===== src/rtl/uart_tx_arbiter.sv =====
// Two-requester byte arbiter in front of a single UART sender: per-requester FIFOs,
// round-robin grant with an optional frame lock, start/done handshake with a timeout.
`timescale 1ns/1ps

module uart_tx_arbiter #(
  parameter int FIFO_DEPTH = 4,
  parameter int TIMEOUT    = 20000
) (
  input  logic       clk_i,
  input  logic       rst_n_i,
  input  logic [7:0] req0_data_i,
  input  logic       req0_valid_i,
  output logic       req0_ready_o,
  input  logic       req0_lock_i,
  input  logic [7:0] req1_data_i,
  input  logic       req1_valid_i,
  output logic       req1_ready_o,
  input  logic       req1_lock_i,
  output logic [7:0] send_data_o,
  output logic       send_start_o,
  input  logic       send_done_i,
  output logic       busy_o,
  output logic       tx_err_o
);

  localparam int          AW        = $clog2(FIFO_DEPTH);
  localparam logic [15:0] TIMEOUT_C = 16'(TIMEOUT);
  localparam logic [AW:0] PTR_ONE   = {{AW{1'b0}}, 1'b1};
  localparam logic [AW:0] PTR_ZERO  = {(AW + 1){1'b0}};

  typedef enum logic [1:0] {
    ST_IDLE  = 2'd0,
    ST_START = 2'd1,
    ST_WAIT  = 2'd2
  } state_e;

  // Full when the index bits match but the wrap bits differ.
  function automatic logic ptr_full(input logic [AW:0] wr, input logic [AW:0] rd);
    return (wr[AW] != rd[AW]) && (wr[AW-1:0] == rd[AW-1:0]);
  endfunction

  function automatic logic ptr_empty(input logic [AW:0] wr, input logic [AW:0] rd);
    return wr == rd;
  endfunction

  logic [7:0]  mem0_q [FIFO_DEPTH];
  logic [7:0]  mem1_q [FIFO_DEPTH];
  logic [AW:0] wr0_ptr_q;
  logic [AW:0] rd0_ptr_q;
  logic [AW:0] wr1_ptr_q;
  logic [AW:0] rd1_ptr_q;

  state_e      state_q;
  logic [7:0]  send_data_q;
  logic        send_start_q;
  logic        busy_q;
  logic        tx_err_q;
  logic        last_grant_q;
  logic        lock_vld_q;
  logic        lock_owner_q;
  logic [15:0] cnt_q;

  logic        full0_s;
  logic        full1_s;
  logic        empty0_s;
  logic        empty1_s;
  logic        push0_s;
  logic        push1_s;
  logic        pop0_s;
  logic        pop1_s;
  logic [7:0]  head0_s;
  logic [7:0]  head1_s;
  logic        owner_lock_s;
  logic        lock_hold_s;
  logic        lock_drop_s;
  logic        grant_vld_s;
  logic        grant_id_s;
  logic [15:0] cnt_inc_s;

  // FIFO status, handshake and head-of-queue views
  always_comb begin
    full0_s  = ptr_full(wr0_ptr_q, rd0_ptr_q);
    full1_s  = ptr_full(wr1_ptr_q, rd1_ptr_q);
    empty0_s = ptr_empty(wr0_ptr_q, rd0_ptr_q);
    empty1_s = ptr_empty(wr1_ptr_q, rd1_ptr_q);
    push0_s  = req0_valid_i & ~full0_s;
    push1_s  = req1_valid_i & ~full1_s;
    head0_s  = mem0_q[rd0_ptr_q[AW-1:0]];
    head1_s  = mem1_q[rd1_ptr_q[AW-1:0]];
  end

  // Grant selection while idle: a live lock pins the grant (or stalls), else round-robin
  always_comb begin
    owner_lock_s = lock_owner_q ? req1_lock_i : req0_lock_i;
    lock_hold_s  = lock_vld_q & owner_lock_s;
    lock_drop_s  = lock_vld_q & ~owner_lock_s;
    grant_vld_s  = 1'b0;
    grant_id_s   = 1'b0;
    if (state_q == ST_IDLE) begin
      if (lock_hold_s) begin
        grant_vld_s = lock_owner_q ? ~empty1_s : ~empty0_s;
        grant_id_s  = lock_owner_q;
      end else if (~empty0_s & ~empty1_s) begin
        grant_vld_s = 1'b1;
        grant_id_s  = ~last_grant_q;
      end else if (~empty0_s) begin
        grant_vld_s = 1'b1;
        grant_id_s  = 1'b0;
      end else if (~empty1_s) begin
        grant_vld_s = 1'b1;
        grant_id_s  = 1'b1;
      end else begin
        grant_vld_s = 1'b0;
        grant_id_s  = 1'b0;
      end
    end else begin
      grant_vld_s = 1'b0;
      grant_id_s  = 1'b0;
    end
    pop0_s    = grant_vld_s & ~grant_id_s;
    pop1_s    = grant_vld_s & grant_id_s;
    cnt_inc_s = cnt_q + 16'd1;
  end

  // FIFO storage; written only on an accepted push, so stored bytes never change
  always_ff @(posedge clk_i) begin
    if (push0_s) begin
      mem0_q[wr0_ptr_q[AW-1:0]] <= req0_data_i;
    end
    if (push1_s) begin
      mem1_q[wr1_ptr_q[AW-1:0]] <= req1_data_i;
    end
  end

  // FIFO pointers
  always_ff @(posedge clk_i or negedge rst_n_i) begin
    if (!rst_n_i) begin
      wr0_ptr_q <= PTR_ZERO;
      rd0_ptr_q <= PTR_ZERO;
      wr1_ptr_q <= PTR_ZERO;
      rd1_ptr_q <= PTR_ZERO;
    end else begin
      if (push0_s) begin
        wr0_ptr_q <= wr0_ptr_q + PTR_ONE;
      end
      if (pop0_s) begin
        rd0_ptr_q <= rd0_ptr_q + PTR_ONE;
      end
      if (push1_s) begin
        wr1_ptr_q <= wr1_ptr_q + PTR_ONE;
      end
      if (pop1_s) begin
        rd1_ptr_q <= rd1_ptr_q + PTR_ONE;
      end
    end
  end

  // Sender control FSM with registered outputs
  always_ff @(posedge clk_i or negedge rst_n_i) begin
    if (!rst_n_i) begin
      state_q      <= ST_IDLE;
      send_data_q  <= 8'h00;
      send_start_q <= 1'b0;
      busy_q       <= 1'b0;
      tx_err_q     <= 1'b0;
      last_grant_q <= 1'b1;
      lock_vld_q   <= 1'b0;
      lock_owner_q <= 1'b0;
      cnt_q        <= 16'd0;
    end else begin
      send_start_q <= 1'b0;
      case (state_q)
        ST_IDLE: begin
          if (grant_vld_s) begin
            send_data_q  <= grant_id_s ? head1_s : head0_s;
            last_grant_q <= grant_id_s;
            lock_owner_q <= grant_id_s;
            lock_vld_q   <= grant_id_s ? req1_lock_i : req0_lock_i;
            busy_q       <= 1'b1;
            state_q      <= ST_START;
          end else if (lock_drop_s) begin
            lock_vld_q <= 1'b0;
          end
        end
        ST_START: begin
          send_start_q <= 1'b1;
          cnt_q        <= 16'd0;
          state_q      <= ST_WAIT;
        end
        ST_WAIT: begin
          // A done pulse wins over a timeout landing on the same edge.
          if (send_done_i) begin
            busy_q  <= 1'b0;
            state_q <= ST_IDLE;
          end else if (cnt_inc_s == TIMEOUT_C) begin
            cnt_q    <= cnt_inc_s;
            tx_err_q <= 1'b1;
            busy_q   <= 1'b0;
            state_q  <= ST_IDLE;
          end else begin
            cnt_q <= cnt_inc_s;
          end
        end
        default: begin
          busy_q  <= 1'b0;
          state_q <= ST_IDLE;
        end
      endcase
    end
  end

  assign req0_ready_o = ~full0_s;
  assign req1_ready_o = ~full1_s;
  assign send_data_o  = send_data_q;
  assign send_start_o = send_start_q;
  assign busy_o       = busy_q;
  assign tx_err_o     = tx_err_q;

endmodule


===== config.mk =====
export PLATFORM = ihp-sg13g2
export DESIGN_NAME = uart_tx_arbiter
export DESIGN_NICKNAME = d
export VERILOG_FILES = /design/src/rtl/uart_tx_arbiter.sv
export SDC_FILE = /design/constraint.sdc
export NUM_CORES = 1
export LEC_CHECK = 0
export BUFFER_PORTS_ARGS = -buffer_cell sg13g2_buf_2
export CAP_MARGIN = 20
export CELL_PAD_IN_SITES_DETAIL_PLACEMENT = 0
export CELL_PAD_IN_SITES_GLOBAL_PLACEMENT = 2
export CORE_ASPECT_RATIO = 1.25
export CORE_MARGIN = 24
export CORE_UTILIZATION = 48
export DETAILED_ROUTE_END_ITERATION = 10
export GPL_TIMING_DRIVEN = 0
export PLACE_DENSITY = 0.95
export SYNTH_ARGS = -nofsm -noshare
export SYNTH_HDL_FRONTEND = slang
export SYNTH_SLANG_ARGS = --single-unit

===== constraint.sdc =====
create_clock -name clk_i -period 2.5 [get_ports clk_i]
set_input_delay 0.375 -clock clk_i [delete_from_list [all_inputs] [get_ports clk_i]]
set_output_delay 0.375 -clock clk_i [all_outputs]
set_load 0.01 [all_outputs]

===== ihp-sg13g2_excerpts/config.mk =====
# From ihp-sg13g2/config.mk (excerpt)
# A value set with ?= is a default, which the design's own settings replace.
export DONT_USE_CELLS += \
sg13g2_lgcp_1 \
sg13g2_sighold \
sg13g2_slgcp_1 \
sg13g2_dfrbp_2
export CORE_MARGIN ?= 17.5
export PLACE_DENSITY ?= 0.65
export MIN_ROUTING_LAYER    ?= Metal2
export MAX_ROUTING_LAYER    ?= Metal5

===== ihp-sg13g2_excerpts/tech.lef =====
# From ihp-sg13g2/lef/sg13g2_tech.lef (excerpt)
LAYER Metal2
  TYPE ROUTING ;
  DIRECTION VERTICAL ;
  PITCH 0.48 ;
  WIDTH 0.20 ;
END Metal2
LAYER Metal3
  TYPE ROUTING ;
  DIRECTION HORIZONTAL ;
  PITCH 0.42 ;
  WIDTH 0.20 ;
END Metal3
LAYER Metal4
  TYPE ROUTING ;
  DIRECTION VERTICAL ;
  PITCH 0.48 ;
  WIDTH 0.20 ;
END Metal4
LAYER Metal5
  TYPE ROUTING ;
  DIRECTION HORIZONTAL ;
  PITCH 0.42 ;
  WIDTH 0.20 ;
END Metal5
# From ihp-sg13g2/lef/sg13g2_stdcell.lef (excerpt)
SITE CoreSite
  CLASS CORE ;
  SIZE 0.48 BY 3.78 ;
END CoreSite

===== ihp-sg13g2_excerpts/setRC.tcl =====
# From ihp-sg13g2/setRC.tcl (excerpt)
# kohm/um and pF/um, for estimates until the routed wires are extracted.
set_layer_rc -layer Metal2 -resistance 2.53519E-03 -capacitance 1.69121E-04
set_layer_rc -layer Metal3 -resistance 1.54329E-03 -capacitance 1.82832E-04
set_layer_rc -layer Metal4 -resistance 6.31424E-04 -capacitance 1.66454E-04
set_layer_rc -layer Metal5 -resistance 6.84051E-04 -capacitance 8.57431E-05
set_wire_rc -signal -resistance 2.07259E-03 -capacitance 1.73072E-04
set_wire_rc -clock -resistance 2.48603E-03 -capacitance 1.44812E-04

===== ihp-sg13g2_excerpts/cells.lib =====
/* An excerpt, not the whole library; the values are those that the flow read. It holds, for a
   selection of cell families, the type with the most instances after synthesis of run 1. It also
   covers part of the worst setup path after synthesis of run 1. Delay tables are given for some
   arcs of that path. Where several tables fit an arc's edges, the slowest sets its delay; tables
   that set no delay on this path are left out. The other tables are samples, cut to their first
   index points. Everything else is left out. */
/* ihp-sg13g2/lib/sg13g2_stdcell_typ_1p20V_25C.lib */
library (sg13g2_stdcell_typ_1p20V_25C) {
  delay_model : table_lookup;
  capacitive_load_unit (1,pf);
  leakage_power_unit : "1pW";
  time_unit : "1ns";
  voltage_unit : "1V";
  nom_temperature : 25;
  nom_voltage : 1.2;
  operating_conditions (sg13g2_stdcell_typ_1p20V_25C) {
    process : 1;
    temperature : 25;
    voltage : 1.2;
  }
  lu_table_template (TIMING_DELAY_7x7ds1) {
    variable_1 : input_net_transition;
    variable_2 : total_output_net_capacitance;
  }
  power_lut_template (passive_POWER_7x1ds1) {
    variable_1 : input_transition_time;
  }
  cell (sg13g2_a21o_1) {
    area : 12.7008;
    pin (X) {
      direction : "output";
      function : "((A1*A2)+B1)";
      max_capacitance : 0.3;
      timing () {
        related_pin : "A2";
        timing_sense : positive_unate;
        timing_type : combinational;
        when : "!B1";
        cell_rise (TIMING_DELAY_7x7ds1) {
          index_1 ("0.0186, 0.0966, 0.174, 0.3294, 0.6408, 1.263, 2.5074");
          index_2 ("0.001, 0.0234, 0.039, 0.0648, 0.108, 0.18, 0.3");
          values ( \
            "0.0846909, 0.155278, 0.199183, 0.271057, 0.390935, 0.59023, 0.922085", \
            "0.117911, 0.188922, 0.232824, 0.304773, 0.424575, 0.62442, 0.95584", \
            "0.142171, 0.214277, 0.258252, 0.330322, 0.450171, 0.649512, 0.981379", \
            "0.17877, 0.252846, 0.296815, 0.3688, 0.488619, 0.687889, 1.01985", \
            "0.232075, 0.311295, 0.355585, 0.427341, 0.546953, 0.74658, 1.07855", \
            "0.304253, 0.394796, 0.439326, 0.510855, 0.629981, 0.829792, 1.16153", \
            "0.400099, 0.509819, 0.556676, 0.629451, 0.749362, 0.949057, 1.28164" \
          );
        }
      }
    }
    pin (A1) {
      direction : "input";
      capacitance : 0.00271758;
      rise_capacitance : 0.00270998;
      fall_capacitance : 0.00272519;
    }
    pin (A2) {
      direction : "input";
      capacitance : 0.00280734;
      rise_capacitance : 0.00285139;
      fall_capacitance : 0.00276328;
    }
    pin (B1) {
      direction : "input";
      capacitance : 0.00263163;
      rise_capacitance : 0.00269596;
      fall_capacitance : 0.00256731;
    }
  }
  cell (sg13g2_dfrbpq_1) {
    area : 48.9888;
    cell_leakage_power : 510.516;
    pin (Q) {
      direction : "output";
      function : "IQ";
      max_capacitance : 0.3;
    }
    pin (CLK) {
      direction : "input";
      capacitance : 0.00276968;
      rise_capacitance : 0.00296935;
      fall_capacitance : 0.00253673;
      internal_power () {
        rise_power (passive_POWER_7x1ds1) {
          index_1 ("0.0186, 0.0966");
          values ( \
            "0.0110468, 0.0106605" \
          );
        }
      }
    }
    pin (D) {
      direction : "input";
      capacitance : 0.00141962;
      rise_capacitance : 0.00140953;
      fall_capacitance : 0.00142972;
    }
    pin (RESET_B) {
      direction : "input";
      capacitance : 0.00508666;
      rise_capacitance : 0.00509659;
      fall_capacitance : 0.00507838;
    }
    ff (IQ,IQN) {
      clear : "RESET_B'";
      clocked_on : "CLK";
      next_state : "D";
    }
  }
  cell (sg13g2_mux2_1) {
    area : 18.144;
    cell_leakage_power : 246.339;
    pin (X) {
      direction : "output";
      function : "(!S*A0)+(S*A1)";
      max_capacitance : 0.3;
    }
    pin (A0) {
      direction : "input";
      capacitance : 0.00278055;
      rise_capacitance : 0.00282301;
      fall_capacitance : 0.00273808;
    }
    pin (A1) {
      direction : "input";
      capacitance : 0.00288461;
      rise_capacitance : 0.0029269;
      fall_capacitance : 0.00284232;
    }
    pin (S) {
      direction : "input";
      capacitance : 0.00505031;
      rise_capacitance : 0.00509659;
      fall_capacitance : 0.00500403;
    }
  }
  cell (sg13g2_nand3_1) {
    area : 9.072;
    cell_leakage_power : 87.1848;
    pin (Y) {
      direction : "output";
      function : "!(A*B*C)";
      max_capacitance : 0.3;
      timing () {
        related_pin : "C";
        timing_sense : negative_unate;
        timing_type : combinational;
        cell_fall (TIMING_DELAY_7x7ds1) {
          index_1 ("0.0186, 0.0966, 0.174, 0.3294, 0.6408, 1.263, 2.5074");
          index_2 ("0.001, 0.0234, 0.039, 0.0648, 0.108, 0.18, 0.3");
          values ( \
            "0.0571511, 0.192513, 0.285443, 0.439264, 0.696317, 1.12471, 1.839", \
            "0.0828929, 0.223763, 0.317191, 0.471129, 0.728545, 1.15743, 1.87152", \
            "0.099889, 0.250183, 0.344842, 0.499122, 0.756678, 1.18554, 1.8998", \
            "0.123249, 0.295429, 0.395541, 0.55316, 0.811579, 1.24064, 1.95658", \
            "0.153729, 0.37037, 0.482429, 0.65214, 0.919915, 1.35218, 2.06685", \
            "0.191117, 0.4857, 0.621321, 0.817591, 1.11162, 1.56554, 2.29138", \
            "0.248953, 0.650458, 0.832689, 1.07665, 1.42319, 1.93123, 2.70611" \
          );
        }
      }
    }
    pin (A) {
      direction : "input";
      capacitance : 0.00287977;
      rise_capacitance : 0.00291574;
      fall_capacitance : 0.0028438;
    }
    pin (B) {
      direction : "input";
      capacitance : 0.00300949;
      rise_capacitance : 0.00311491;
      fall_capacitance : 0.00290407;
    }
    pin (C) {
      direction : "input";
      capacitance : 0.00297917;
      rise_capacitance : 0.00310025;
      fall_capacitance : 0.00285809;
    }
  }
  cell (sg13g2_nor3_2) {
    area : 16.3296;
    pin (Y) {
      direction : "output";
      function : "!(A+B+C)";
      max_capacitance : 0.6;
      timing () {
        related_pin : "A";
        timing_sense : negative_unate;
        timing_type : combinational;
        cell_rise (TIMING_DELAY_7x7ds1) {
          index_1 ("0.0186, 0.0966, 0.174, 0.3294, 0.6408, 1.263, 2.5074");
          index_2 ("0.001, 0.0468, 0.078, 0.1296, 0.216, 0.36, 0.6");
          values ( \
            "0.0698204, 0.274513, 0.411829, 0.638429, 1.01783, 1.65016, 2.70379", \
            "0.0948904, 0.301871, 0.439684, 0.66699, 1.04692, 1.67923, 2.73304", \
            "0.109775, 0.323608, 0.461461, 0.688967, 1.06903, 1.70201, 2.75691", \
            "0.128533, 0.362803, 0.502901, 0.731004, 1.11134, 1.74478, 2.79978", \
            "0.149125, 0.428172, 0.57874, 0.814054, 1.19694, 1.83053, 2.88534", \
            "0.168562, 0.527175, 0.698296, 0.957682, 1.35908, 2.00138, 3.05584", \
            "0.199321, 0.666973, 0.881741, 1.18385, 1.63132, 2.31513, 3.39595" \
          );
        }
      }
    }
    pin (A) {
      direction : "input";
      capacitance : 0.00575969;
      rise_capacitance : 0.00569391;
      fall_capacitance : 0.00582547;
    }
    pin (B) {
      direction : "input";
      capacitance : 0.0057518;
      rise_capacitance : 0.00575015;
      fall_capacitance : 0.00575344;
    }
    pin (C) {
      direction : "input";
      capacitance : 0.00557185;
      rise_capacitance : 0.00574315;
      fall_capacitance : 0.00540054;
    }
  }
}

* The excerpt's cells in the synthesized netlist of run 1 *
cells by type
  library cell      count  area (µm²)
  dfrbpq_1          108    5290.8
  mux2_1            81     1469.7
  nand3_1           24     217.7
  nor3_2            2      32.7
  a21o_1            1      12.7
  other types (26)  165    2122.8
  total             381    9146.4

* Worst setup path after synthesis of run 1, arc by arc *
Ideal clock, no wire load.

start of the path
  path kind = register to register
  clock arrival at the launching flip-flop = 0.0000 ns

arc by arc
  library cell  arc       edge in and out  input transition (ns)  load (pF)  arc delay (ns)  output arrival (ns)
  dfrbpq_1      CLK to Q  rise to rise     0.0000                 0.0087     0.1698          0.1698
  buf_8         A to X    rise to rise     0.0467                 0.0206     0.0772          0.2470
  nand4_1       C to Y    rise to fall     0.0251                 0.0140     0.1844          0.4315
  nor3_2        B to Y    fall to rise     0.1890                 0.0152     0.1752          0.6067
  nand3_1       C to Y    rise to fall     0.1501                 0.0050     0.1213          0.7280
  xor2_1        B to X    fall to fall     0.0756                 0.0090     0.1258          0.8539
  nor3_2        A to Y    fall to rise     0.0797                 0.0098     0.1293          0.9832
  a21o_1        A2 to X   rise to rise     0.1025                 0.0014     0.1210          1.1042

at the end point
  arrival time = 1.1042 ns
  required time = 2.3826 ns
  slack = 1.2784 ns

==> summary.md, run 1 <==
The tools report the number of synthesis warnings as 1. Measured against its own limit, the worst slew margin works out to 84.1%. Synthesis inferred 108 register bits. For the final routed database, the setup TNS stands at 0 ps. For this run, the leading register cell type out of synthesis is sg13g2_dfrbpq_1. The via count of the first global-routing pass is 3361, and the transition time of the tightest slew-check pin is 400 ps. TritonCTS built the clock tree.

Design area: 10800 µm². The share of the synthesized area in the top cell type is 57.8%. The per-cell via count in the routed design is 5.98. In this run the worst path has a maximum fanout of 8.

The total of buffers placed on input and output ports is 35, and the cell area after placement is 10000 µm². Once the floorplan was initialized, standard cells occupied 49.0% of the core. Clock-pin slew was measured on the worst setup and hold paths at 30 ps. The run finished, with violations left. The worst setup path is of the flop to flop kind. Global routing used 5.78% of the available tracks. Counting instances, the worst hold path has a depth of 3. The total clock sinks came out at 108. Number of antenna violations at the first check in global routing: 0. The top achievable clock speed is 569 MHz, and the overall routed net length is 14.4 mm. The logs give 2 for the deepest clock path buffer count and 536 for the number of nets in the layout.

The count of final hold-check violations came out at 0. After global routing the overflow that remains totals 0. Setup violations remaining at the end of the flow were counted as 0. For the worst-skew pair, the clock arrives at the later sink with an insertion delay of 300 ps.

Setup fix buffers added after clock tree synthesis: 0. Including well taps, the total number of placed cells is 494. The cell sitting at the root of the clock tree is a sg13g2_buf_8.

For the count of routing violations after the opening detailed-route iteration, the log shows 114. The first detailed-routing pass took 4 iterations. The logs give 1 for the number of max-fanout violations in the final report and 9150 µm² for the post-synthesis cell area. The synthesized design spends more area on one cell type than any other, namely sg13g2_dfrbpq_1. The repair_antennas step left the layout with diodes totalling 0. Dividing the detail-routed wire length by the instance count gives 27.9 µm.

After detailed routing, the number of remaining DRC violations is 0. In this run, post-CTS repair resized a total of 0 instances. The area of the core is 18700 µm².

The path category of the worst min-delay check was input pin to flop. The first-pass GRT wire length is 22.3 mm. At the worst endpoint, the required time is 2680 ps. The run gives 1940 ps as the data arrival at the endpoint of the critical path.

The post-route non-filler standard cell count was 515; the estimated wirelength of the detail-placed design was 10.7 mm. The cell area power density was 670 nW/µm²; the share of the core filled with cells in the final layout was 57.9%. Number of distinct standard cells referenced by the synthesized netlist: 31.

The die is 202 µm tall. Setup repair after global routing left no endpoint under its margin. The run gives 36 as the total I/O pin count.

The final reports fail on max-fanout violations. Hold repair after CTS inserted 0 buffers. In the finished design, the share of the clock period the worst path needs comes to 70.3%.

Hold timing on the final database bottoms out at a slack of 258 ps. For the worst flop-to-flop path, the logic depth is 9. After synthesis, the cell types taking the most area are sg13g2_dfrbpq_1 (58%), sg13g2_mux2_1 (16%), sg13g2_mux4_1 (6.7%), sg13g2_xnor2_1 (2.4%), sg13g2_nand3_1 (2.4%).

Type of element capturing the critical path: a flop. The H-tree was split into 4 levels. Max-cap violations in this run came to 0. Sequential elements use 57.8% of the synthesized area.

The worst-case IR drop observed on VDD is 5580 µV. Across the routed clock network, the largest skew measured is 4.63 ps. For this design the static power due to leakage is 0.560 µW.

A synthesized cell averages 24.0 µm². Entering global routing, the biggest net connects 17 pins. The share of cells above drive strength 1 came out at 14.4%.

The area overhead of the layout relative to synthesis came out at 18.1%. The area enclosed by the die boundary came out at 34700 µm². Clock tree synthesis inserted a total of 17 buffers.

The detailed router placed 3082 vias in this run. The die span in x was 171 µm. At the end of routability-driven placement, the weighted congestion stood at 0.468. The number of rows in the core area is 40, and the final count of pins violating max slew is 0.

Synthesis produced 381 cells. The clock period could shrink to 1760 ps. For this floorplan the total number of well-tap instances is 0. STA classifies the critical path startpoint as a flop. The tools report the number of nets with antenna violations after routing as 0.
-- power by group --
part           total (µW)  switching (µW)  internal, µW
registers            3660             254          3410
clock network        1440             479           963
logic                2130             869          1260
total                7240            1600          5630
-- through the flow --
step / power, µW / setup WS [ps]
after global placement: 5740 / 1060
final: 7240 / 742
after floorplan: 5280 / 1280
after CTS: 7310 / 710
after detailed placement: 5850 / 731
after global routing: 7570 / 584
-- state kept, by name (all words and copies together) (netlist names) --
register / flops
busy_o: 1
cnt_q: 16
last_grant_q: 1
lock_owner_q: 1
lock_vld_q: 1
mem0_q: 32
mem1_q: 32
rd0_ptr_q: 3
rd1_ptr_q: 3
send_data_o: 8
send_start_o: 1
state_q: 2
tx_err_o: 1
wr0_ptr_q: 3
wr1_ptr_q: 3
-- cells by family after synthesis --
family / count (synthesis) / share of synthesized area (%)
buffers and inverters: 35 / 3.55
xor gates and xnor gates: 26 / 4.13
and+or+nand+nor: 89 / 9.07
AOI/OAI and AO/OA: 25 / 2.60
muxes: 97 / 22.7
DFF: 108 / 57.8
other: 1 / 0.0793
-- cell usage after synthesis, types with 4 or more instances --
cell	number
sg13g2_a21oi_1	6
sg13g2_and2_1	6
sg13g2_buf_1	10
sg13g2_buf_2	12
sg13g2_dfrbpq_1	108
sg13g2_inv_1	8
sg13g2_mux2_1	81
sg13g2_mux4_1	16
sg13g2_nand2_1	15
sg13g2_nand3_1	24
sg13g2_nand3b_1	6
sg13g2_nand4_1	6
sg13g2_nor2_1	15
sg13g2_nor3_1	4
sg13g2_o21ai_1	16
sg13g2_xnor2_1	15
sg13g2_xor2_1	11
-- final timing paths --
| kind | from | endpoint | slack [ps] |
|---|---|---|---|
| worst min register to register | tx_err_o | tx_err_o | 280 |
| worst max-delay path | rd1_ptr_q[1] | mem1_q[3][0] | 740 |
| worst min-delay path | req1_lock_i | lock_vld_q | 260 |
| min in group asynchronous | rst_n_i | wr1_ptr_q[2] | 280 |
| max in group asynchronous | rst_n_i | cnt_q[14] | 1390 |
| worst max register to register | rd1_ptr_q[1] | mem1_q[3][0] | 740 |
-- layer usage --
layer	routed length (µm)	vias to the layer above	GRT usage, %
Metal4	98	0	0
Metal5	0	-	0
Metal2	8390	1394	14.9
Metal1	-	1661	-
Metal3	5890	27	8.77
-- worst max-delay path: stages, from the launching register on --
cell and delay (ps):
sg13g2_dfrbpq_1 170, sg13g2_buf_4 90, sg13g2_buf_1 240, sg13g2_xnor2_1 220, sg13g2_nand3b_1 190, sg13g2_and2_1 140
sg13g2_nand3_1 50, sg13g2_buf_2 90, sg13g2_buf_1 240, sg13g2_mux2_1 220
-- final cells by class --
cell class / count / area [µm²]
Timing Repair Buffer: 50 / 426
Clock inverter: 4 / 21.8
Multi-Input combinational cell: 237 / 3520
Buffer: 27 / 281
Sequential cell: 108 / 5290
Tie cell: 64 / 464
Fill cell: 966 / 7850
Inverter: 8 / 43.5
Clock buffer: 17 / 749
-- cells in the final DEF, fill, tap and decap left out --
cell and n:
sg13g2_dfrbpq_1 108, sg13g2_mux2_1 81, sg13g2_tiehi 64, sg13g2_buf_2 47
sg13g2_buf_1 25, sg13g2_nand3_1 24, sg13g2_mux4_1 16, sg13g2_o21ai_1 16
sg13g2_buf_16 16, sg13g2_nand2_1 15, sg13g2_xnor2_1 15, sg13g2_nor2_1 15
sg13g2_inv_1 12, sg13g2_xor2_1 11, sg13g2_nand3b_1 6, sg13g2_and2_1 6
sg13g2_nand4_1 6, sg13g2_a21oi_1 6, sg13g2_nor3_1 4, sg13g2_buf_8 4
sg13g2_or2_1 3, sg13g2_buf_4 2, sg13g2_nor2b_1 2, sg13g2_nor3_2 2
sg13g2_nor4_1 2, sg13g2_a21oi_2 1, sg13g2_a22oi_1 1, sg13g2_nor4_2 1
sg13g2_or2_2 1, sg13g2_and4_1 1, sg13g2_a21o_1 1, sg13g2_or4_1 1
Note: power is estimated with default switching activity, not from simulation.
==> run 2, diff against run 1 <==
Settings changed: ABC_AREA set to 1, CORE_UTILIZATION 48 to 40, PLACE_DENSITY 0.95 to 0.9.
Clock period 2.5 ns to 1.8 ns, I/O delays scaled along.
==> summary.md, run 2 <==
The die is 216 µm tall. The switching portion of total power is 25.9%, and the area enclosed by the die boundary is 39400 µm². The per-cell via count in the routed design is 5.76, and the number of optimization iterations in the first detailed-route pass is 4. The run gives 0 as the number of antenna violations at the first check in global routing. The logs give 26 for the number of distinct standard cells referenced by the synthesized netlist and 84.2% for the worst relative slew slack. The checks that failed: max-fanout violations.

The number of H-tree levels was 4; the tapcell count was 0. The logs give 9300 µW for the total power and 108 for the total clock sinks. The clock network latency to the later pin of the worst-skew pair is 300 ps, and the die span in x is 182 µm. For the fraction of power consumed by combinational cells, the log shows 24.9%.

Prevailing post-synth register cell: sg13g2_dfrbpq_1. Between clock sinks in the finished design, the worst skew comes to 10.3 ps. The tools report the number of max-fanout violations in the final report as 1. The switching power of the nets was 2410 µW; the instance count along the most critical hold path was 3.

The total area inside the core boundary comes to 21800 µm². After detailed routing, the average wire length per cell comes to 23.7 µm. sg13g2_dfrbpq_1 takes more of the synthesized area than any other cell. For the last weighted congestion value of the routability-driven placer, the log shows 0.479.

After clock tree synthesis, the clock-pin slew on the worst setup and hold paths is 30 ps. The sequential power share was 53.5%. The logs give 6670 µV for the maximum resistive drop on vdd and 16.3 mm for the overall routed net length.

Family with the most delay on the worst path: simple AND/OR/NAND/NOR gates. For this run, the top clock speed supported by timing is 615 MHz. By count the netlist is led by sg13g2_dfrbpq_1 (108), sg13g2_nand2_1 (106), sg13g2_o21ai_1 (79), sg13g2_inv_1 (53), sg13g2_nand3_1 (36).

The cell count of the worst reg-to-reg path was 13; the estimated wirelength of the detail-placed design was 12.9 mm. The largest individual stage delay along the critical path comes from the cell sg13g2_dfrbpq_1. The share of cells above drive strength 1 is 10.5%, and the flip-flop and latch count after synthesis is 108. The root buffer cell was sg13g2_buf_8. The critical path class was flop to flop. For this run, the total global-route usage over all layers was measured as 5.76%. For the count of max-cap constraint violations, the log shows 0. The critical path crosses 13 cells after its start point. The cell area power density was 863 nW/µm²; the proportion of power drawn by the clock network was 21.6%.

The tools report the count of routing violations after the opening detailed-route iteration as 176. In this run the worst path has a maximum fanout of 4. Compared with the post-synthesis result, the final layout area differs by 19.3%. In this design, the critical path's most frequently occurring cell is sg13g2_nand2_2.

At the end of the flow the core is filled with cells to 49.5%. At the worst endpoint, the required time is 1990 ps. The number of rows in the core area came out at 43. A synthesized cell averages 16.6 µm². The worst path uses 90.3% of the clock period. The number of synthesis warnings was 1.

In the post-synthesis netlist, the cell with the most instances is sg13g2_dfrbpq_1. The worst hold path belongs to the class input pin to flop. The clock passes through at most 2 buffers. The critical path buffer and inverter count was 1; the design area was 10800 µm². The total CTS buffers is 17. The logs give 0 for the final count of pins violating max slew and 6890 µW for the internal power summed over all cells. Worst setup margin: 175 ps. In the layout the commonest cells are sg13g2_dfrbpq_1 (108), sg13g2_nand2_1 (105), sg13g2_o21ai_1 (79). TritonCTS built the clock tree.

STA classifies the critical path endpoint as a flop. The run gives 58.6% as the proportion of synthesized chip area in sequential cells. 0 antenna diodes ended up in the layout.

Yosys attributes the largest share of cell area to sg13g2_dfrbpq_1 (59%), sg13g2_nand2_1 (8.5%), sg13g2_o21ai_1 (7.9%), sg13g2_nand3_1 (3.6%), sg13g2_nand2b_1 (3.5%). The signal on the critical path passes through nand2_2 -> nor2_2 -> nand4_1 -> nor3_2 -> nand3_1 -> buf_4 -> xnor2_1 -> nor2_1 -> nand3_1 -> nand2_2 -> nand3_1 -> nand2_2 -> nand2_2. The number of vias after detailed routing is 3956, and the first-pass GRT wire length is 25.8 mm. The transition time of the tightest slew-check pin is 397 ps, and the leakage component of the power is 0.744 µW. For the final routed database, the setup TNS stands at 0 ps.

Entering global routing, the biggest net connects 17 pins. The final period demand of the worst path is 1620 ps, and the leftover overflow at the end of global routing is 0. The count of final hold-check violations is 0. The effective utilization at floorplan is 41.5%, and the number of nets in the layout is 708. Setup repair after global routing could not meet its margin everywhere. In this run the cell area measured after placement is 9980 µm². In this run the remaining antenna-violating nets after routing total 0. The delay of the slowest cell on the worst path came out at 190 ps. The tools report the launching element type of the critical path as a flop.

Setup violations remaining at the end of the flow were counted as 0. STA puts the critical path data arrival time at 1820 ps. The run finished, with violations left. Port buffering added 35 buffers. The post-route DRC violation count is 0, and the post-synthesis cell area is 9030 µm². The total I/O pin count is 36. Counting every instance in the synthesized netlist gives 543.

The library cell used most frequently in the layout, excluding fill and tap cells, is sg13g2_dfrbpq_1. At the placement stage, the worst setup path has a slack of 104 ps. In this run the biggest area consumer among cell types represents 58.6% of the synthesized area. The run gives 4112 as the via count of the first global-routing pass.
run 2: cell types whose count changed after synthesis, sizes merged, moves of 7 or more:
cell	previous run	this run
nand2	15	114
mux2	81	0
o21ai	16	79
inv	8	55
nand2b	0	35
a22oi	1	18
mux4	16	0
nand3	24	36
buf	27	16
a21o	1	8
a21oi	7	14
nor2	15	22
run 2: path summary, 6_finish.rpt:
| check | startpoint | end | slack [ps] |
|---|---|---|---|
| worst max-delay path | cnt_q[1] | busy_o | 180 |
| worst min-delay path | req1_lock_i | lock_vld_q | 190 |
| worst max register to register | cnt_q[1] | busy_o | 180 |
| worst min register to register | rd0_ptr_q[2] | rd0_ptr_q[2] | 290 |
| max in group asynchronous | rst_n_i | rd0_ptr_q[1] | 900 |
| min in group asynchronous | rst_n_i | send_data_o[1] | 390 |
run 2: logic make-up (layout without fill, tap and decap cells):
group	after synthesis	after routing	share of synthesized area, %
AOI/OAI and AO/OA	122	122	13.1
xor gates and xnor gates	17	17	2.73
buffers and inverters	71	152	4.66
DFF	108	108	58.6
other	1	64	0.0804
and+or+nand+nor	224	224	20.8
run 2: layer usage:
metal	track usage [%]	vias to the layer above	routed length, µm
Metal2	15.6	1772	9370
Metal3	8.29	63	6550
Metal5	0	-	13
Metal1	-	2119	-
Metal4	0.0813	2	341
run 2: layout make-up:
cell class	count	area (µm²)
clock inverter	4	21.8
clock buffer	17	749
sequential	108	5290
multi-input combinational	363	3320
fill	1270	11000
inverter	55	303
tie	64	464
buffer	16	118
timing repair buffer	60	508
run 2: worst min-delay path, stage by stage:
cell	delay (ps)
sg13g2_buf_2	70
sg13g2_a22oi_1	60
sg13g2_nand2_1	30
run 2: power by group through the flow:
stage                     Sequential, µW  Combinational [µW]  Clock [µW]
after detailed placement            5010                2320           0
after global placement              4980                2180           0
after floorplan                     4930                1590           0
after global routing                5050                2640        2140
final                               4980                2320        2010
after CTS                           4980                2340        2040
run 2: per-stage QoR:
stage	hold slack, ps	instances
6_report	189	687
5_1_grt	161	687
4_1_cts	176	686
3_5_place_dp	278	665
3_3_place_gp	275	641
2_1_floorplan	264	606
run 2: what timing repair did:
action,in CTS,in global routing
setup endpoints to repair,0,14
hold buffers,0,0
setup buffers,0,1
resized for setup,0,3
==> run 3, diff against run 2 <==
--- a/config.mk
+++ b/config.mk
@@ -17,3 +17,3 @@
 export GPL_TIMING_DRIVEN = 0
-export PLACE_DENSITY = 0.9
+export PLACE_DENSITY = 0.85
 export SYNTH_ARGS = -nofsm -noshare
==> constraint.sdc (replaced) <==
create_clock -name clk_i -period 1.8 [get_ports clk_i]
set_input_delay 0.36 -clock clk_i [delete_from_list [all_inputs] [get_ports clk_i]]
set_output_delay 0.36 -clock clk_i [all_outputs]
set_load 0.01 [all_outputs]
==> summary.md, run 3 (synthesis gave the netlist of run 2 again) <==
After floorplanning, the core was sized to cover 21800 µm². The worst setup margin is 132 ps. After detailed routing, the total wire length is 16.1 mm.

The layer flagged by global routing as most heavily used is Metal2. The run gives 0 as the post-route DRC violation count. Setup violations remaining at the end of the flow were counted as 0.

The count of routing violations after the opening detailed-route iteration came out at 107. The per-cell via count in the routed design was 5.65; the Metal4 global-route usage was 0%. Area taken by multi-input logic gates: 3310 µm². The type of element capturing the critical path was a flop. The tools report the area enclosed by the die boundary as 39400 µm². Buffers inserted during clock tree synthesis total 17. The number of nets with antenna violations after routing was 0.

TritonCTS built the clock tree. The checks that failed: max-fanout violations. The H-tree was split into 4 levels.

Along the worst path, the maximum fanout reaches 8. The die span in x is 182 µm. The data arrival at the endpoint of the critical path came out at 1840 ps.

The worst register-to-register path ends at rd0_ptr_q[2]. The startpoint of the most critical hold path is req0_valid_i. The die height was 216 µm; the count of max-cap constraint violations was 0. The global routing Metal3 resource utilization came out at 8.12%. The count of final hold-check violations is 0, and the number of antenna violations at the first check in global routing is 0. The leakage component of the power was 0.740 µW; the area overhead of the layout relative to synthesis was 19.2%. The tools report the final count of pins violating max slew as 0. The fraction of Metal2 tracks used by global routing was 16.1%. Routability-driven placement finished with a final weighted congestion of 0.469.

The launching element type of the critical path is a flop. In this run, placement finished with an instance count of 665. The layout has 1278 filler cells.

The run gives 4073 as the via count of the first global-routing pass. IR analysis of the VDD net gives a maximum drop of 10300 µV. Across the placement rows, the number of tap cells is 0. Cells with a size suffix above 1 make up 10.0% of the layout.

The number of antenna diodes in the final layout is 0. The instance count along the most critical hold path came out at 3. The final layout contains 708 nets. The cell area power density is 863 nW/µm², and the number of rows in the core area is 43.

The effective utilization at floorplan was 41.5%; the top achievable clock speed was 600 MHz. The worst path in the final design needs a cycle of 1670 ps, including I/O delays and setup. Gates resized during post-CTS repair numbered 0.

The longest clock path from root to sink contains 2 buffers. The worst clock skew came out at 3.31 ps. The count of cells in the finished layout, fillers not included, comes to 687. The summed negative setup slack over all endpoints is 0 ps. Leaving out fill and tap cells, the most frequent cell in the layout is sg13g2_dfrbpq_1. The largest net degree at the start of global routing was 17; the leftover overflow at the end of global routing was 0. Share of the clock period used by the worst path after layout: 92.7%.

The end of the worst hold path was wr0_ptr_q[0]. Counting cells, the worst reg-to-reg path comes to 10. In the layout the commonest cells are sg13g2_dfrbpq_1 (108), sg13g2_nand2_1 (106), sg13g2_o21ai_1 (79). Detailed placement finished with a half-perimeter wire length of 12.7 mm. During placement, the flow inserted port buffers numbering 35.

The worst register-to-register path begins at rd1_ptr_q[0]. The first global-routing pass estimated 25.7 mm of wire. In this run the clock root is driven by a sg13g2_buf_8. The clock network latency to the later pin of the worst-skew pair is 300 ps, and the number of vias after detailed routing is 3879. The number of max-fanout violations in the final report is 1. Total I/O pin count: 36. Setup repair after global routing left no endpoint under its margin. The minimum setup slack after placement came out at 147 ps.

Path category of the worst min-delay check: input pin to flop. The transition time of the tightest slew-check pin came out at 407 ps. The total clock sinks was 108; the minimum setup slack among reg-to-reg paths was 130 ps. For the worst setup path, the data required time is 1970 ps.

The critical path class is flop to flop. Global routing consumed, over all layers together, 5.79% of the routing resources. After clock tree synthesis, the clock-pin slew on the worst setup and hold paths is 30 ps.

The flow ran to the end, but the final reports show violations. The number of optimization iterations in the first detailed-route pass is 4. Worst relative slew slack: 83.8%. Area of all sequential standard cells: 5290 µm².

The routed wirelength normalized by instance count is 23.5 µm.
[run 3: changes by cell type in the layout (fill, tap and decap cells not counted)]
cell | previous run | this run
sg13g2_buf_1 | 38 | 39
sg13g2_buf_2 | 37 | 36
sg13g2_nand2_1 | 105 | 106
sg13g2_nand2_2 | 9 | 8
sg13g2_nor2_1 | 18 | 19
sg13g2_nor2_2 | 4 | 3
[run 3: area by class of cell]
cell class                 count  share of cell area (%)
clock buffer                  17                    6.96
buffer                        16                    1.10
inverter                      55                    2.81
multi-input combinational    363                    30.8
sequential                   108                    49.1
timing repair buffer          60                    4.70
tie                           64                    4.31
clock inverter                 4                   0.202
[run 3: how the worst max path moves through the flow]
stage,start,end,slack [ps],cells past startpoint
final,rd1_ptr_q[0],rd0_ptr_q[2],130,10
after global routing,rd1_ptr_q[0],mem1_q[3][6],4,9
after CTS,cnt_q[1],busy_o,130,12
after detailed placement,cnt_q[1],busy_o,150,12
after global placement,cnt_q[1],busy_o,140,13
after floorplan,cnt_q[1],busy_o,420,13
[run 3: stage by stage]
step / hold slack [ps] / total power [µW] / utilization, % / area, µm²
global placement: 274 / 7190 / 45.0 / 9810
floorplan: 264 / 6520 / - / 9490
finish: 281 / 9290 / 49.5 / 10800
global route: 270 / 9820 / 49.5 / 10800
CTS: 274 / 9360 / 49.4 / 10800
detailed placement: 279 / 7330 / 45.8 / 9980
[run 3: layer usage]
| metal | share of wire, % | wire length (µm) | vias to the layer above |
|---|---|---|---|
| Metal1 | - | - | 2119 |
| Metal2 | 60 | 9680 | 1728 |
| Metal3 | 39 | 6340 | 32 |
| Metal4 | 0.75 | 121 | 0 |
| Metal5 | 0 | 0 | - |
[run 3: power breakdown]
| group | internal, µW | total, µW | switching, µW |
|---|---|---|---|
| Combinational | 912 | 2300 | 1390 |
| Clock | 1340 | 2020 | 678 |
| Sequential | 4640 | 4970 | 334 |
[run 3: critical path, cell delays in order (launching register included)]
cell and delay [ps]:
sg13g2_dfrbpq_1 170, sg13g2_buf_1 120, sg13g2_xnor2_1 120, sg13g2_nand2_1 80, sg13g2_o21ai_1 180, sg13g2_a22oi_1 130, sg13g2_nor2_1 200, sg13g2_inv_2 80
sg13g2_buf_1 170, sg13g2_nor2_1 160, sg13g2_xor2_1 130
[run 3: repair_timing]
| action | CTS | global route |
|---|---|---|
| hold buffers | 0 | 0 |
| setup buffers | 0 | 1 |
| endpoints found under the setup margin | 0 | 1 |
